`config.mk`:
```
export PLATFORM = asap7
export DESIGN_NAME = mdl
export DESIGN_NICKNAME = d
export VERILOG_FILES = /design/src/rtl/mdl.sv
export SDC_FILE = /design/constraint.sdc
export NUM_CORES = 1
export LEC_CHECK = 0
export BUFFER_PORTS_ARGS = -buffer_cell BUFx2_ASAP7_75t_R
export CORE_MARGIN = 3
export CORE_UTILIZATION = 40
export CORNER = TC
export DETAILED_ROUTE_END_ITERATION = 10
export PLACE_DENSITY_LB_ADDON = 0.05
export SETUP_SLACK_MARGIN = 20.0
export SYNTH_ARGS = -nofsm -noshare
export SYNTH_HDL_FRONTEND = slang
export SYNTH_SLANG_ARGS = --single-unit
```
`constraint.sdc`:
```
# times in ps, capacitances in fF
create_clock -name clk -period 680 [get_ports clk]
set_input_delay 102 -clock clk [delete_from_list [all_inputs] [get_ports clk]]
set_output_delay 102 -clock clk [all_outputs]
set_load 3 [all_outputs]
```
`src/rtl/mdl.sv`:
```
// Register-bank operation unit: DEPTH x WIDTH scratch store with addressed/pointer ops, one registered response per command.
// Optional MDL_SAT_INC_EN: INC saturates at all-ones and flags overflow through rsp_err.
module mdl #(
  parameter int WIDTH = 8,
  parameter int DEPTH = 5,
  parameter int AW    = 3
) (
  input  logic             clk,
  input  logic             rst_n,
  input  logic             cmd_valid,
  output logic             cmd_ready,
  input  logic [2:0]       cmd_op,
  input  logic [AW-1:0]    cmd_addr,
  input  logic [WIDTH-1:0] cmd_data,
  output logic             rsp_valid,
  output logic [WIDTH-1:0] rsp_data,
  output logic             rsp_err,
  output logic [AW-1:0]    ptr
);

  localparam logic [2:0] OP_NOP  = 3'b000;
  localparam logic [2:0] OP_SHR2 = 3'b001;
  localparam logic [2:0] OP_LOAD = 3'b010;
  localparam logic [2:0] OP_READ = 3'b011;
  localparam logic [2:0] OP_INC  = 3'b100;
  localparam logic [2:0] OP_WPTR = 3'b101;
  localparam logic [2:0] OP_RPTR = 3'b110;
  localparam logic [2:0] OP_CLR  = 3'b111;

  localparam logic [AW:0]   DEPTH_W  = (AW+1)'(DEPTH);
  localparam logic [AW-1:0] PTR_LAST = AW'(DEPTH - 1);

  logic [WIDTH-1:0] mem [DEPTH];

  logic             accept;
  logic             addr_ok;
  logic [WIDTH-1:0] cur;
  logic             wr_en;
  logic [AW-1:0]    wr_idx;
  logic [WIDTH-1:0] wr_val;
  logic             clr;
  logic             rsp_fire;
  logic [WIDTH-1:0] rsp_data_n;
  logic             rsp_err_n;
  logic [AW-1:0]    ptr_n;

  assign accept  = cmd_valid && cmd_ready;
  assign addr_ok = {1'b0, cmd_addr} < DEPTH_W;
  assign cur     = addr_ok ? mem[cmd_addr] : '0;

  always_comb begin
    wr_en      = 1'b0;
    wr_idx     = cmd_addr;
    wr_val     = '0;
    clr        = 1'b0;
    rsp_fire   = 1'b0;
    rsp_data_n = '0;
    rsp_err_n  = 1'b0;
    ptr_n      = ptr;
    if (accept && cmd_op != OP_NOP) begin
      rsp_fire = 1'b1;
      // Addressed ops with an out-of-range address only return an error.
      if (!addr_ok && (cmd_op == OP_SHR2 || cmd_op == OP_LOAD ||
                       cmd_op == OP_READ || cmd_op == OP_INC)) begin
        rsp_err_n = 1'b1;
      end else begin
        unique case (cmd_op)
          OP_SHR2: begin
            wr_en      = 1'b1;
            wr_val     = cur >> 2;
            rsp_data_n = cur >> 2;
          end
          OP_LOAD: begin
            wr_en      = 1'b1;
            wr_val     = cmd_data;
            rsp_data_n = cmd_data;
          end
          OP_READ: rsp_data_n = cur;
          OP_INC: begin
`ifdef MDL_SAT_INC_EN
            if (&cur) begin
              rsp_data_n = cur;
              rsp_err_n  = 1'b1;
            end else begin
              wr_en      = 1'b1;
              wr_val     = cur + 1'b1;
              rsp_data_n = cur + 1'b1;
            end
`else
            wr_en      = 1'b1;
            wr_val     = cur + 1'b1;
            rsp_data_n = cur + 1'b1;
`endif
          end
          OP_WPTR: begin
            wr_en      = 1'b1;
            wr_idx     = ptr;
            wr_val     = cmd_data;
            rsp_data_n = cmd_data;
            ptr_n      = (ptr == PTR_LAST) ? '0 : ptr + 1'b1;
          end
          OP_RPTR: rsp_data_n = mem[ptr];
          OP_CLR: begin
            clr   = 1'b1;
            ptr_n = '0;
          end
          default: rsp_fire = 1'b0;
        endcase
      end
    end
  end

  always_ff @(posedge clk) begin
    if (!rst_n) begin
      for (int i = 0; i < DEPTH; i++) mem[i] <= '0;
      ptr       <= '0;
      cmd_ready <= 1'b0;
      rsp_valid <= 1'b0;
      rsp_data  <= '0;
      rsp_err   <= 1'b0;
    end else begin
      cmd_ready <= 1'b1;
      rsp_valid <= rsp_fire;
      if (rsp_fire) begin
        rsp_data <= rsp_data_n;
        rsp_err  <= rsp_err_n;
      end
      if (clr) begin
        for (int i = 0; i < DEPTH; i++) mem[i] <= '0;
      end else if (wr_en) begin
        mem[wr_idx] <= wr_val;
      end
      ptr <= ptr_n;
    end
  end

endmodule

```
# Word level (Yosys, flattened, before mapping)
# Memories as Yosys holds them, arrays and structs flattened. A register that Yosys moved wholly into a read port is not among the register bits.
# Cells that the tools add are included.
# classes
add_sub_neg	2
magnitude_cmp	1
n_eq_ne	8
n_mux	42
bitwise	6
n_reduce_logical	14
# op_table
cell	count
2-to-1 mux 8 bit	11
one-hot mux 8 bit (5 select lines)	1
one-hot mux 8 bit (3 select lines)	1
2-to-1 mux 1 bit	21
2-to-1 mux 3 bit	7
== test 3 bit, second input constant	5
adder 8 x 1 -> 8 bit, second input constant	1
OR reduction 8 bit	1
OR reduction 7 bit	1
== test 3 x 2 -> 1 bit, second input constant	2
one-hot mux 3 bit (2 select lines)	1
bitwise OR 1 bit	5
OR reduction 4 bit	1
adder 3 x 1 -> 3 bit, second input constant	1
== test 3 x 1 -> 1 bit, second input constant	1
logical AND 1 bit	3
logical OR 1 bit	3
less-than comparator 3 bit, second input constant	1
AND reduction 3 bit	1
nonzero test 3 bit	1
nonzero test 2 bit	1
OR reduction 2 bit	1
logical NOT 1 bit	1
inverter 1 bit	1
# word_totals
ff_bits	14
ramBits	40
input_bits	17
out_inout_bits	14
wordCells	79
memories	1
# mem_list
memory	depth	word_bits	read_ports	rd_clocked_by_memory_dff	write_ports	line_no	source
mem	5	8	2	1	5	33	logic [WIDTH-1:0] mem [DEPTH];

# Depth between registers and ports, before layout
# Gate-level depths: netlist (run 1).
# logic_depth
ltp_word	13
mapped_depth	11
depth_no_buf	8

# Worst setup path after synthesis (run 1)
# OpenSTA, ideal clock, no wires.
# synth_timing
path_kind	input to register
from	in cmd_addr[1]
to	mem mem[3][7]
setup_time_ps	19.1
arrival_time_ps	360.7
t_required_ps	660.9
slack_ps	300.2
stages	10
n_path_buf	2
cell_sequence	BUFx3 INVx3 AO221x1 NAND2x1 NOR2x2 AND3x1 BUFx3 AND2x2 AO21x1 OA21x2
# synth_rtl
item	line_no	source
start, declared	13	input logic [AW-1:0] cmd_addr,
end, declared	33	

==> results by group, run 1 <==
Critical path
  – Setup crit end kind: flip-flop
  – Worst endpoint required time: 733 ps
  – Crit Reg-Reg Endpoint: rsp_data[7]
  – WP data arrival: 500 ps
  – CP Launch Type: input pin
  – Reg2Reg Depth: 8
  – Critical path class: in2reg
  – R2R Setup Slk: 247 ps
  – Crit Path Max Fanout: 22

Finish
  – Nets@finish: 639
  – # diodes: 0
  – P&R area growth vs syn: 6.43%
  – Finished layout cell area: 74.8 um^2
  – Share of cells above drive strength 1: 30.5%

Clock network
  – Setup bufs post-CTS: 0
  – CTS buffer count: 9
  – H-tree Lvls: 3
  – CTS Buffer Depth: 2
  – Post-CTS resize count: 0
  – TritonCTS clock tree: done
  – Clk slew on worst S/H paths: 29 ps
  – Post-CTS Hold Fix Bufs: 0
  – Clock Latency Late Sink: 67 ps
  – CTS Sinks: 81
  – CTS Root Cell: BUFx4

Routing
  – Initial DRC Count: 129
  – Routed length on M3: 951 um
  – Drt wl/cell: 2.68 um
  – WL final: 1.94 mm
  – Initial DRT Pass Iterations: 4
  – Post-DRT Antenna Nets: 0
  – M4 Routed Length: 123 um
  – Vias per inst: 7.63
  – M2 wire length: 806 um
  – Vias: 5,517
  – DRC: 0
  – Highest metal used: M5

Timing
  – Worst Tran Pin Value: 254 ps
  – Fmax: 2.24 GHz
  – Tmin final: 447 ps
  – Setup TNS: 0 ps
  – RSZ-0062 raised after global routing: no
  – Hold Vio Cnt, Final: 0
  – Slew HR: 20.8%
  – Final Cycle Share: 65.7%
  – Max Slew Vio Count: 0
  – Clock Skews: 5.25 ps
  – Final setup viols: 0

Place
  – Area of placed instances: 72.9 um^2
  – Port buffer count: 30
  – DP HPWL: 1.43 mm
  – Placer congestion estimate: 0.574

Logic synthesis
  – Compound-Gate Fraction of Synth Area: 29.7%
  – Cell Area, Synth: 70.3 um^2
  – Post-synth net total: 626
  – Adder-Cell Fraction of Synth Area: 0%
  – Warnings, synthesis: 1
  – Post-Synthesis Cells: 609
  – Register area share after synthesis: 33.6%
  – Synthesized flop and latch total: 81
  – Avg Cell Area, Syn: 0.115 um^2
  – Combinational family with the most area after synthesis: compound AO/OA/AOI/OAI gates
  – Yosys cell types: 34
  – XOR/XNOR Fraction of Synth Area: 1.64%
  – Post-synthesis simple-gate area fraction: 26.3%

Floorplan
  – Number of I/O pins: 31
  – Core area: 171 um^2
  – Width of the die: 19.3 um
  – FP Rows: 48
  – Die Y: 19.3 um
  – Initial Util: 41.0%
  – DIE AREA: 371 um^2

Power
  – Peak supply drop: 1.19 mV
  – Pwr per Cell Area: 4060 nW/um^2
  – Leak pwr: 72.9 nW

Job
  – Max-cap violations: 0

Hold path
  – Hold Path Depth: 1
  – Hold endpoint: cmd_ready
  – Worst min-delay path category: in2reg
  – Hold path start: rst_n

Global routing
  – First-pass GRT wire length: 2.84 mm
  – Tot GR Track Use: 6.21%
  – Largest net degree at the start of global routing: 55
  – Vias in the first global route: 4,943
  – Overflow after GRT: 0

Run status
  – Outcome: finished clean
cell usage in the layout (no fill, tap or decap), drive strengths merged, types with 3 or more instances in the layout:
master / synthesis / routed
INV: 84 / 89
DFFHQN: 81 / 81
AO21: 79 / 79
NAND2: 69 / 69
AND3: 51 / 51
OA211: 46 / 46
OA21: 45 / 45
BUF: 29 / 42
AND2: 30 / 30
OR3: 25 / 25
NOR2: 20 / 20
AO22: 9 / 9
AO32: 8 / 8
OR2: 7 / 7
XNOR2: 5 / 5
OAI21: 4 / 4
AND4: 4 / 4
AO221: 3 / 3
layer usage:
| layer | vias to the layer above | track usage, % |
|---|---|---|
| M7 | - | 0 |
| M5 | 0 | 1.82 |
| M6 | 0 | 0 |
| M4 | 43 | 1.07 |
| M3 | 284 | 12.7 |
| M2 | 3078 | 14.3 |
| M1 | 2112 | - |
sequential cells by signal, indices dropped and copies added, names as in the netlist, named ones only:
name       flops
mem           64
ptr            3
rsp_valid      1
rsp_err        1
rsp_data       8
cmd_ready      1
how the worst max path moves through the flow:
stage	cells past startpoint	slack, ps	from	endpoint
floorplan	10	300	cmd_addr[1]	mem[3][7]
global placement	9	177	cmd_addr[0]	mem[5][6]
detailed placement	9	169	cmd_addr[0]	mem[5][6]
CTS	9	243	cmd_addr[0]	mem[5][6]
global route	9	229	cmd_addr[0]	mem[5][0]
finish	9	233	cmd_addr[0]	mem[5][6]
per-stage QoR:
step                      hold slack (ps)  instances  total power [W]  worst slack [ps]  util (%)
final                                52.0        723         0.000304               233      43.6
after global routing                 47.9        723         0.000312               229      43.6
after CTS                            49.9        723         0.000305               243      43.6
after detailed placement             67.3        707         0.000211               169      42.5
after global placement               66.9        707         0.000211               177      42.5
after floorplan                      65.0        609         0.000204               300         -
critical path: stages:
cell and delay, ps:
BUFx2 48, INVx2 46, AO221x1 47, NAND2x1 28, NOR2x2 29, AND3x1 58, NAND2x1 75, AND2x2 36
AO21x1 16
report_power, final:
group / total (W) / internal (W) / switching [W]
combinational: 0.0000465 / 0.0000231 / 0.0000233
sequential: 0.000158 / 0.000153 / 0.00000543
clock: 0.0000992 / 0.0000437 / 0.0000555
total: 0.000304 / 0.000219 / 0.0000843
cells by family after synthesis:
group | after synthesis
AOI/OAI and AO/OA | 200
xor gates and xnor gates | 7
buffers and inverters | 113
DFF | 81
and+or+nand+nor | 208
layout make-up:
cell class	count	area [um^2]
Fill cell	953	96.7
Timing Repair Buffer	31	2.27
Tap cell	96	2.80
Sequential cell	81	23.6
Clock inverter	5	0.437
Multi-Input combinational cell	415	40.5
Inverter	84	3.73
Clock buffer	11	1.43
synthesized netlist by cell type, drive strengths merged:
master  count  share of area [%]
AND3       51                6.3
BUF        29                3.5
OA211      46                7.6
XOR2        2               0.46
AOI221      1               0.29
OR3        25                3.1
AO21       79                9.8
NOR2       20                2.6
AOI211      2               0.50
NAND2      69                8.8
AO32        8                1.3
AOI21       2               0.33
OA21       45                6.5
AO22        9                1.8
OAI21       4               0.66
AND4        4               0.58
OR2         7               0.87
INV        84                5.3
XNOR2       5                1.2
OR4         1               0.15
AO221       3               0.62
OAI22       1               0.21
OR5         1               0.17
AND2       30                3.7
DFFHQN     81                 34
Note: power is estimated with default switching activity, not from simulation.
==> run 2: changes to the inputs <==
==> constraint.sdc (replaced) <==
# times in ps, capacitances in fF
create_clock -name clk -period 396 [get_ports clk]
set_input_delay 59.4 -clock clk [delete_from_list [all_inputs] [get_ports clk]]
set_output_delay 59.4 -clock clk [all_outputs]
set_load 3 [all_outputs]
==> run 2 against run 1 <==
  * Register-to-register slack lost 190 ps
  * Cell count up 2.9%
  * Sequential cell count unchanged
  * Via count is 1.1% higher
  * Critical endpoint is now mem[2][4]
  * Die area unchanged
  * Clock skew down 0.32 ps
  * Sequential power grew 71%
  * Critical path depth is 1 lower
  * Wire length grew 1.1%
  * Power up 73%
==> results by group, run 2 (synthesis gave the netlist of run 1 again) <==
Global routing
  – Tot GR Track Use: 6.38%
  – Overflow after GRT: 0
  – First-pass GRT wire length: 2.92 mm
  – Largest net degree at the start of global routing: 26
  – Vias in the first global route: 4,957

Run status
  – Outcome: finished clean

Job
  – Max-cap violations: 0

Finish
  – Leading cell types in the layout, fill and taps excluded: 81 x INVx1, 80 x DFFHQNx1, 79 x AO21x1
  – Multi-input gate area: 40.5 um^2
  – Filler cells: 910
  – Share of cells above drive strength 1: 32.7%
  – Nets@finish: 660
  – Register Area: 23.6 um^2
  – Regs by FF count: mem (64), rsp_data (8), ptr (3)
  – P&R area growth vs syn: 9.79%
  – Commonest non-fill, non-tap cell in the layout: INVx1
  – # diodes: 0
  – Largest reg by FF count: mem
  – Largest register FFs: 64

Place
  – Placer congestion estimate: 0.568
  – Dpl ws: 12.6 ps
  – DP HPWL: 1.47 mm
  – Port buffer count: 30

Timing
  – Clock Skews: 4.93 ps
  – Setup TNS: 0 ps
  – RSZ-0062 raised after global routing: no
  – Final Cycle Share: 86.1%
  – Max Slew Vio Count: 0
  – Hold Vio Cnt, Final: 0
  – Worst Tran Pin Value: 100 ps
  – Final setup viols: 0
  – Tmin final: 341 ps
  – Setup ws final: 55.0 ps
  – Fmax: 2.93 GHz
  – Slew HR: 68.7%
  – Final hold slack: 8.99 ps

Critical path
  – CP Cell Sequence: INVx1 -> OA211x2 -> NAND2x1 -> NOR2x2 -> AND3x1 -> NAND2x1 -> AND3x1 -> AO21x1
  – WP data arrival: 395 ps
  – Number of cells on the critical path: 8
  – Worst Path Buf+Inv: 1
  – End of the critical path: mem[2][4]
  – Slowest stage delay, CP: 61 ps
  – Crit Path Max Fanout: 8
  – Worst setup path startpoint: cmd_ready
  – Cell family with most CP delay: simple AND/OR/NAND/NOR gates
  – Crit Reg-Reg Endpoint: mem[2][4]
  – Worst path slowest cell: NAND2x1
  – Critical path class: reg2reg
  – R2R Setup Slk: 55 ps
  – Reg2Reg Launch Point: cmd_ready
  – CP Launch Type: flip-flop
  – Worst endpoint required time: 450 ps
  – Reg2Reg Depth: 8
  – Setup crit end kind: flip-flop

Power
  – Leak pwr: 76.7 nW
  – Peak supply drop: 1.74 mV
  – Pwr per Cell Area: 6810 nW/um^2

Floorplan
  – Initial Util: 41.0%
  – Width of the die: 19.3 um
  – DIE AREA: 371 um^2
  – FP Rows: 48
  – Die Y: 19.3 um
  – Number of I/O pins: 31
  – Core area: 171 um^2

Routing
  – Initial DRT Pass Iterations: 4
  – Vias per inst: 7.50
  – Vias: 5,580
  – DRC: 0
  – Post-DRT Antenna Nets: 0
  – Initial DRC Count: 116
  – WL final: 1.96 mm
  – Drt wl/cell: 2.64 um

Clock network
  – Clock Latency Late Sink: 66 ps
  – CTS buffer count: 9
  – Post-CTS resize count: 0
  – CTS Sinks: 81
  – TritonCTS clock tree: done
  – Setup bufs post-CTS: 0
  – Post-CTS Hold Fix Bufs: 0
  – Clk slew on worst S/H paths: 29 ps
  – CTS Buffer Depth: 2
  – CTS Root Cell: BUFx4
  – H-tree Lvls: 3

Hold path
  – Worst min-delay path category: in2reg
-- run 2: how the worst min path moves through the flow --
stage	startpoint	to	slack, ps	cells after the start
after global placement	mem[6][0]	mem[6][0]	67	2
after global routing	rst_n	cmd_ready	5	1
after CTS	rst_n	cmd_ready	7	1
after detailed placement	mem[6][0]	mem[6][0]	67	2
final	rst_n	cmd_ready	9	1
after floorplan	rst_n	cmd_ready	49	0
-- run 2: layout make-up --
class / instances / share of cell area (%)
clock buffers: 13 / 2.02
clock inverters: 3 / 0.699
inverters: 84 / 4.84
multi-input cells: 415 / 52.5
flip-flops and latches: 81 / 30.6
well taps: 96 / 3.63
repair buffers: 52 / 5.71
-- run 2: routing by layer --
layer / wire, um / vias to the layer above / track usage, % / share of wire [%]
M3: 974 / 284 / 13.3 / 50
M1: - / 2153 / - / -
M2: 792 / 3107 / 14.6 / 40
M7: 0 / - / 0 / 0
M4: 150 / 36 / 1.41 / 7.6
M6: 0 / 0 / 0 / 0
M5: 44 / 0 / 1.42 / 2.2
-- run 2: worst register-to-register path: stages (launching register included) --
cell and delay, ps:
DFFHQNx1 54, INVx1 13, OA211x2 48, NAND2x1 30
NOR2x2 20, AND3x1 48, NAND2x1 62, AND3x1 37
AO21x1 17
-- run 2: power breakdown --
group / switching [W] / internal [W] / total [W]
sequential: 0.00000826 / 0.000262 / 0.000270
clock: 0.0000942 / 0.0000765 / 0.000171
combinational: 0.0000414 / 0.0000429 / 0.0000844
-- run 2: per-stage QoR --
step | total power [W] | instances | cell area, um^2 | util, %
after floorplan | 0.000351 | 609 | 70.3 | -
after global placement | 0.000365 | 728 | 75.1 | 43.8
after detailed placement | 0.000365 | 728 | 75.1 | 43.8
after CTS | 0.000528 | 744 | 77.2 | 45.0
after global routing | 0.000539 | 744 | 77.2 | 45.0
final | 0.000526 | 744 | 77.2 | 45.0
==> run 3: changes to the inputs <==
--- a/config.mk
+++ b/config.mk
@@ -7,7 +7,7 @@
 export LEC_CHECK = 0
 export BUFFER_PORTS_ARGS = -buffer_cell BUFx2_ASAP7_75t_R
 export CORE_MARGIN = 3
-export CORE_UTILIZATION = 40
+export CORE_UTILIZATION = 38
 export CORNER = TC
 export DETAILED_ROUTE_END_ITERATION = 10
 export PLACE_DENSITY_LB_ADDON = 0.05
==> run 3 against run 2 <==
  * Highest routed layer unchanged
  * Clock power fell by 13%
  * Cell count rose by 0.54%
  * First-iteration DRC count rose by 41%
  * Final area fell by 0.36%
  * Sequential power barely moved
  * Via count fell by 0.29%
==> results by group, run 3 (synthesis gave the netlist of run 1 again) <==
Global routing
  – Vias in the first global route: 4,859
  – Tot GR Track Use: 5.92%
  – Overflow after GRT: 0
  – Largest net degree at the start of global routing: 54
  – First-pass GRT wire length: 2.84 mm

Finish
  – P&R area growth vs syn: 9.40%
  – Largest reg by FF count: mem
  – Multi-input gate area: 40.5 um^2
  – Largest register FFs: 64
  – Leading cell types in the layout, fill and taps excluded: 81 x INVx1, 80 x DFFHQNx1, 79 x AO21x1
  – Regs by FF count: mem (64), rsp_data (8), ptr (3)
  – Register Area: 23.6 um^2
  – Filler cells: 959
  – Fin cells: 748
  – Post-layout util: 42.9%
  – Share of cells above drive strength 1: 32.9%
  – Nets@finish: 662
  – # diodes: 0
  – Finished layout cell area: 76.9 um^2
  – Commonest non-fill, non-tap cell in the layout: INVx1

Timing
  – Clock Skews: 5.04 ps
  – Tmin final: 354 ps
  – Final Cycle Share: 89.5%
  – Max Slew Vio Count: 0
  – Hold Vio Cnt, Final: 0
  – Setup TNS: 0 ps
  – RSZ-0062 raised after global routing: no
  – Fmax: 2.82 GHz
  – Worst Tran Pin Value: 115 ps
  – Final setup viols: 0
  – Slew HR: 64.2%

Clock network
  – Clock Latency Late Sink: 66 ps
  – TritonCTS clock tree: done
  – Post-CTS resize count: 0
  – Clk slew on worst S/H paths: 25 ps
  – Post-CTS Hold Fix Bufs: 0
  – Setup bufs post-CTS: 0
  – CTS buffer count: 9
  – CTS Root Cell: BUFx4
  – H-tree Lvls: 3
  – CTS Sinks: 81
  – CTS Buffer Depth: 2

Floorplan
  – Die Y: 19.6 um
  – Core area: 179 um^2
  – DIE AREA: 384 um^2
  – Width of the die: 19.6 um
  – Initial Util: 39.2%
  – Number of I/O pins: 31
  – FP Rows: 49

Critical path
  – Setup crit end kind: flip-flop
  – WP data arrival: 416 ps
  – Critical path class: reg2reg
  – Worst Path Buf+Inv: 1
  – CP Cell Sequence: BUFx10 -> OA211x2 -> OR3x1 -> AO32x1 -> OR3x1 -> AO21x1 -> OA211x2
  – CP Launch Type: flip-flop
  – Crit Path Max Fanout: 53
  – Worst path slowest cell: DFFHQNx2
  – Worst endpoint required time: 458 ps
  – Slowest stage delay, CP: 66 ps
  – Cell family with most CP delay: compound AO/OA/AOI/OAI gates

Place
  – DP HPWL: 1.45 mm
  – Area of placed instances: 75.3 um^2
  – Placed cells: 732
  – Placer congestion estimate: 0.553
  – Port buffer count: 30

Routing
  – DRC: 0
  – Vias: 5,564
  – WL final: 1.93 mm
  – Initial DRC Count: 164
  – Post-DRT Antenna Nets: 0
  – Initial DRT Pass Iterations: 4
  – Vias per inst: 7.44
  – Drt wl/cell: 2.57 um

Job
  – Max-cap violations: 0

Power
  – Tot Pwr: 0.000505 W
  – Pwr per Cell Area: 6560 nW/um^2
  – Leak pwr: 76.3 nW
  – Peak supply drop: 1.79 mV

Hold path
  – Worst min-delay path category: in2reg

Run status
  – Outcome: finished clean
run 3: cell types whose count changed in the layout (fill, tap and decap cells not counted), sizes merged:
cell     change
BUF          +1
CKINVDC      -1
INV          +2
run 3: through the flow:
step | hold slack [ps] | worst slack (ps)
after floorplan | 48.8 | 58.8
after global placement | 66.8 | 12.8
after detailed placement | 66.5 | 7.70
after CTS | 8.60 | 47.0
after global routing | 5.87 | 29.1
final | 10.3 | 41.5
run 3: layer usage:
layer	wire length (um)	share of wire (%)	vias to the layer above	GRT usage, %
M6	0	0	0	0
M1	-	-	2157	-
M2	825	43	3091	14.1
M4	141	7.3	33	1.44
M3	909	47	283	11.6
M7	0	0	-	0
M5	50	2.6	0	1.42
run 3: layout make-up:
cell class | instances | share of cell area, %
multi-input cells | 415 | 52.7
flip-flops and latches | 81 | 30.7
repair buffers | 54 | 5.95
inverters | 84 | 4.85
well taps | 98 | 3.72
clock buffers | 12 | 1.65
clock inverters | 4 | 0.417
run 3: worst paths after layout:
path | startpoint | cells past startpoint | slack, ps | to
hold / removal | rst_n | 1 | 10 | cmd_ready
setup reg to reg | flip-flop | 7 | 42 | rsp_data[5]
setup / recovery | flip-flop | 7 | 42 | rsp_data[5]
hold reg to reg | mem[6][0] | 2 | 67 | mem[6][0]
run 3: power by group:
part,internal (W),switching (W)
registers,0.000262,0.00000805
logic,0.0000437,0.0000420
clock network,0.0000611,0.0000876
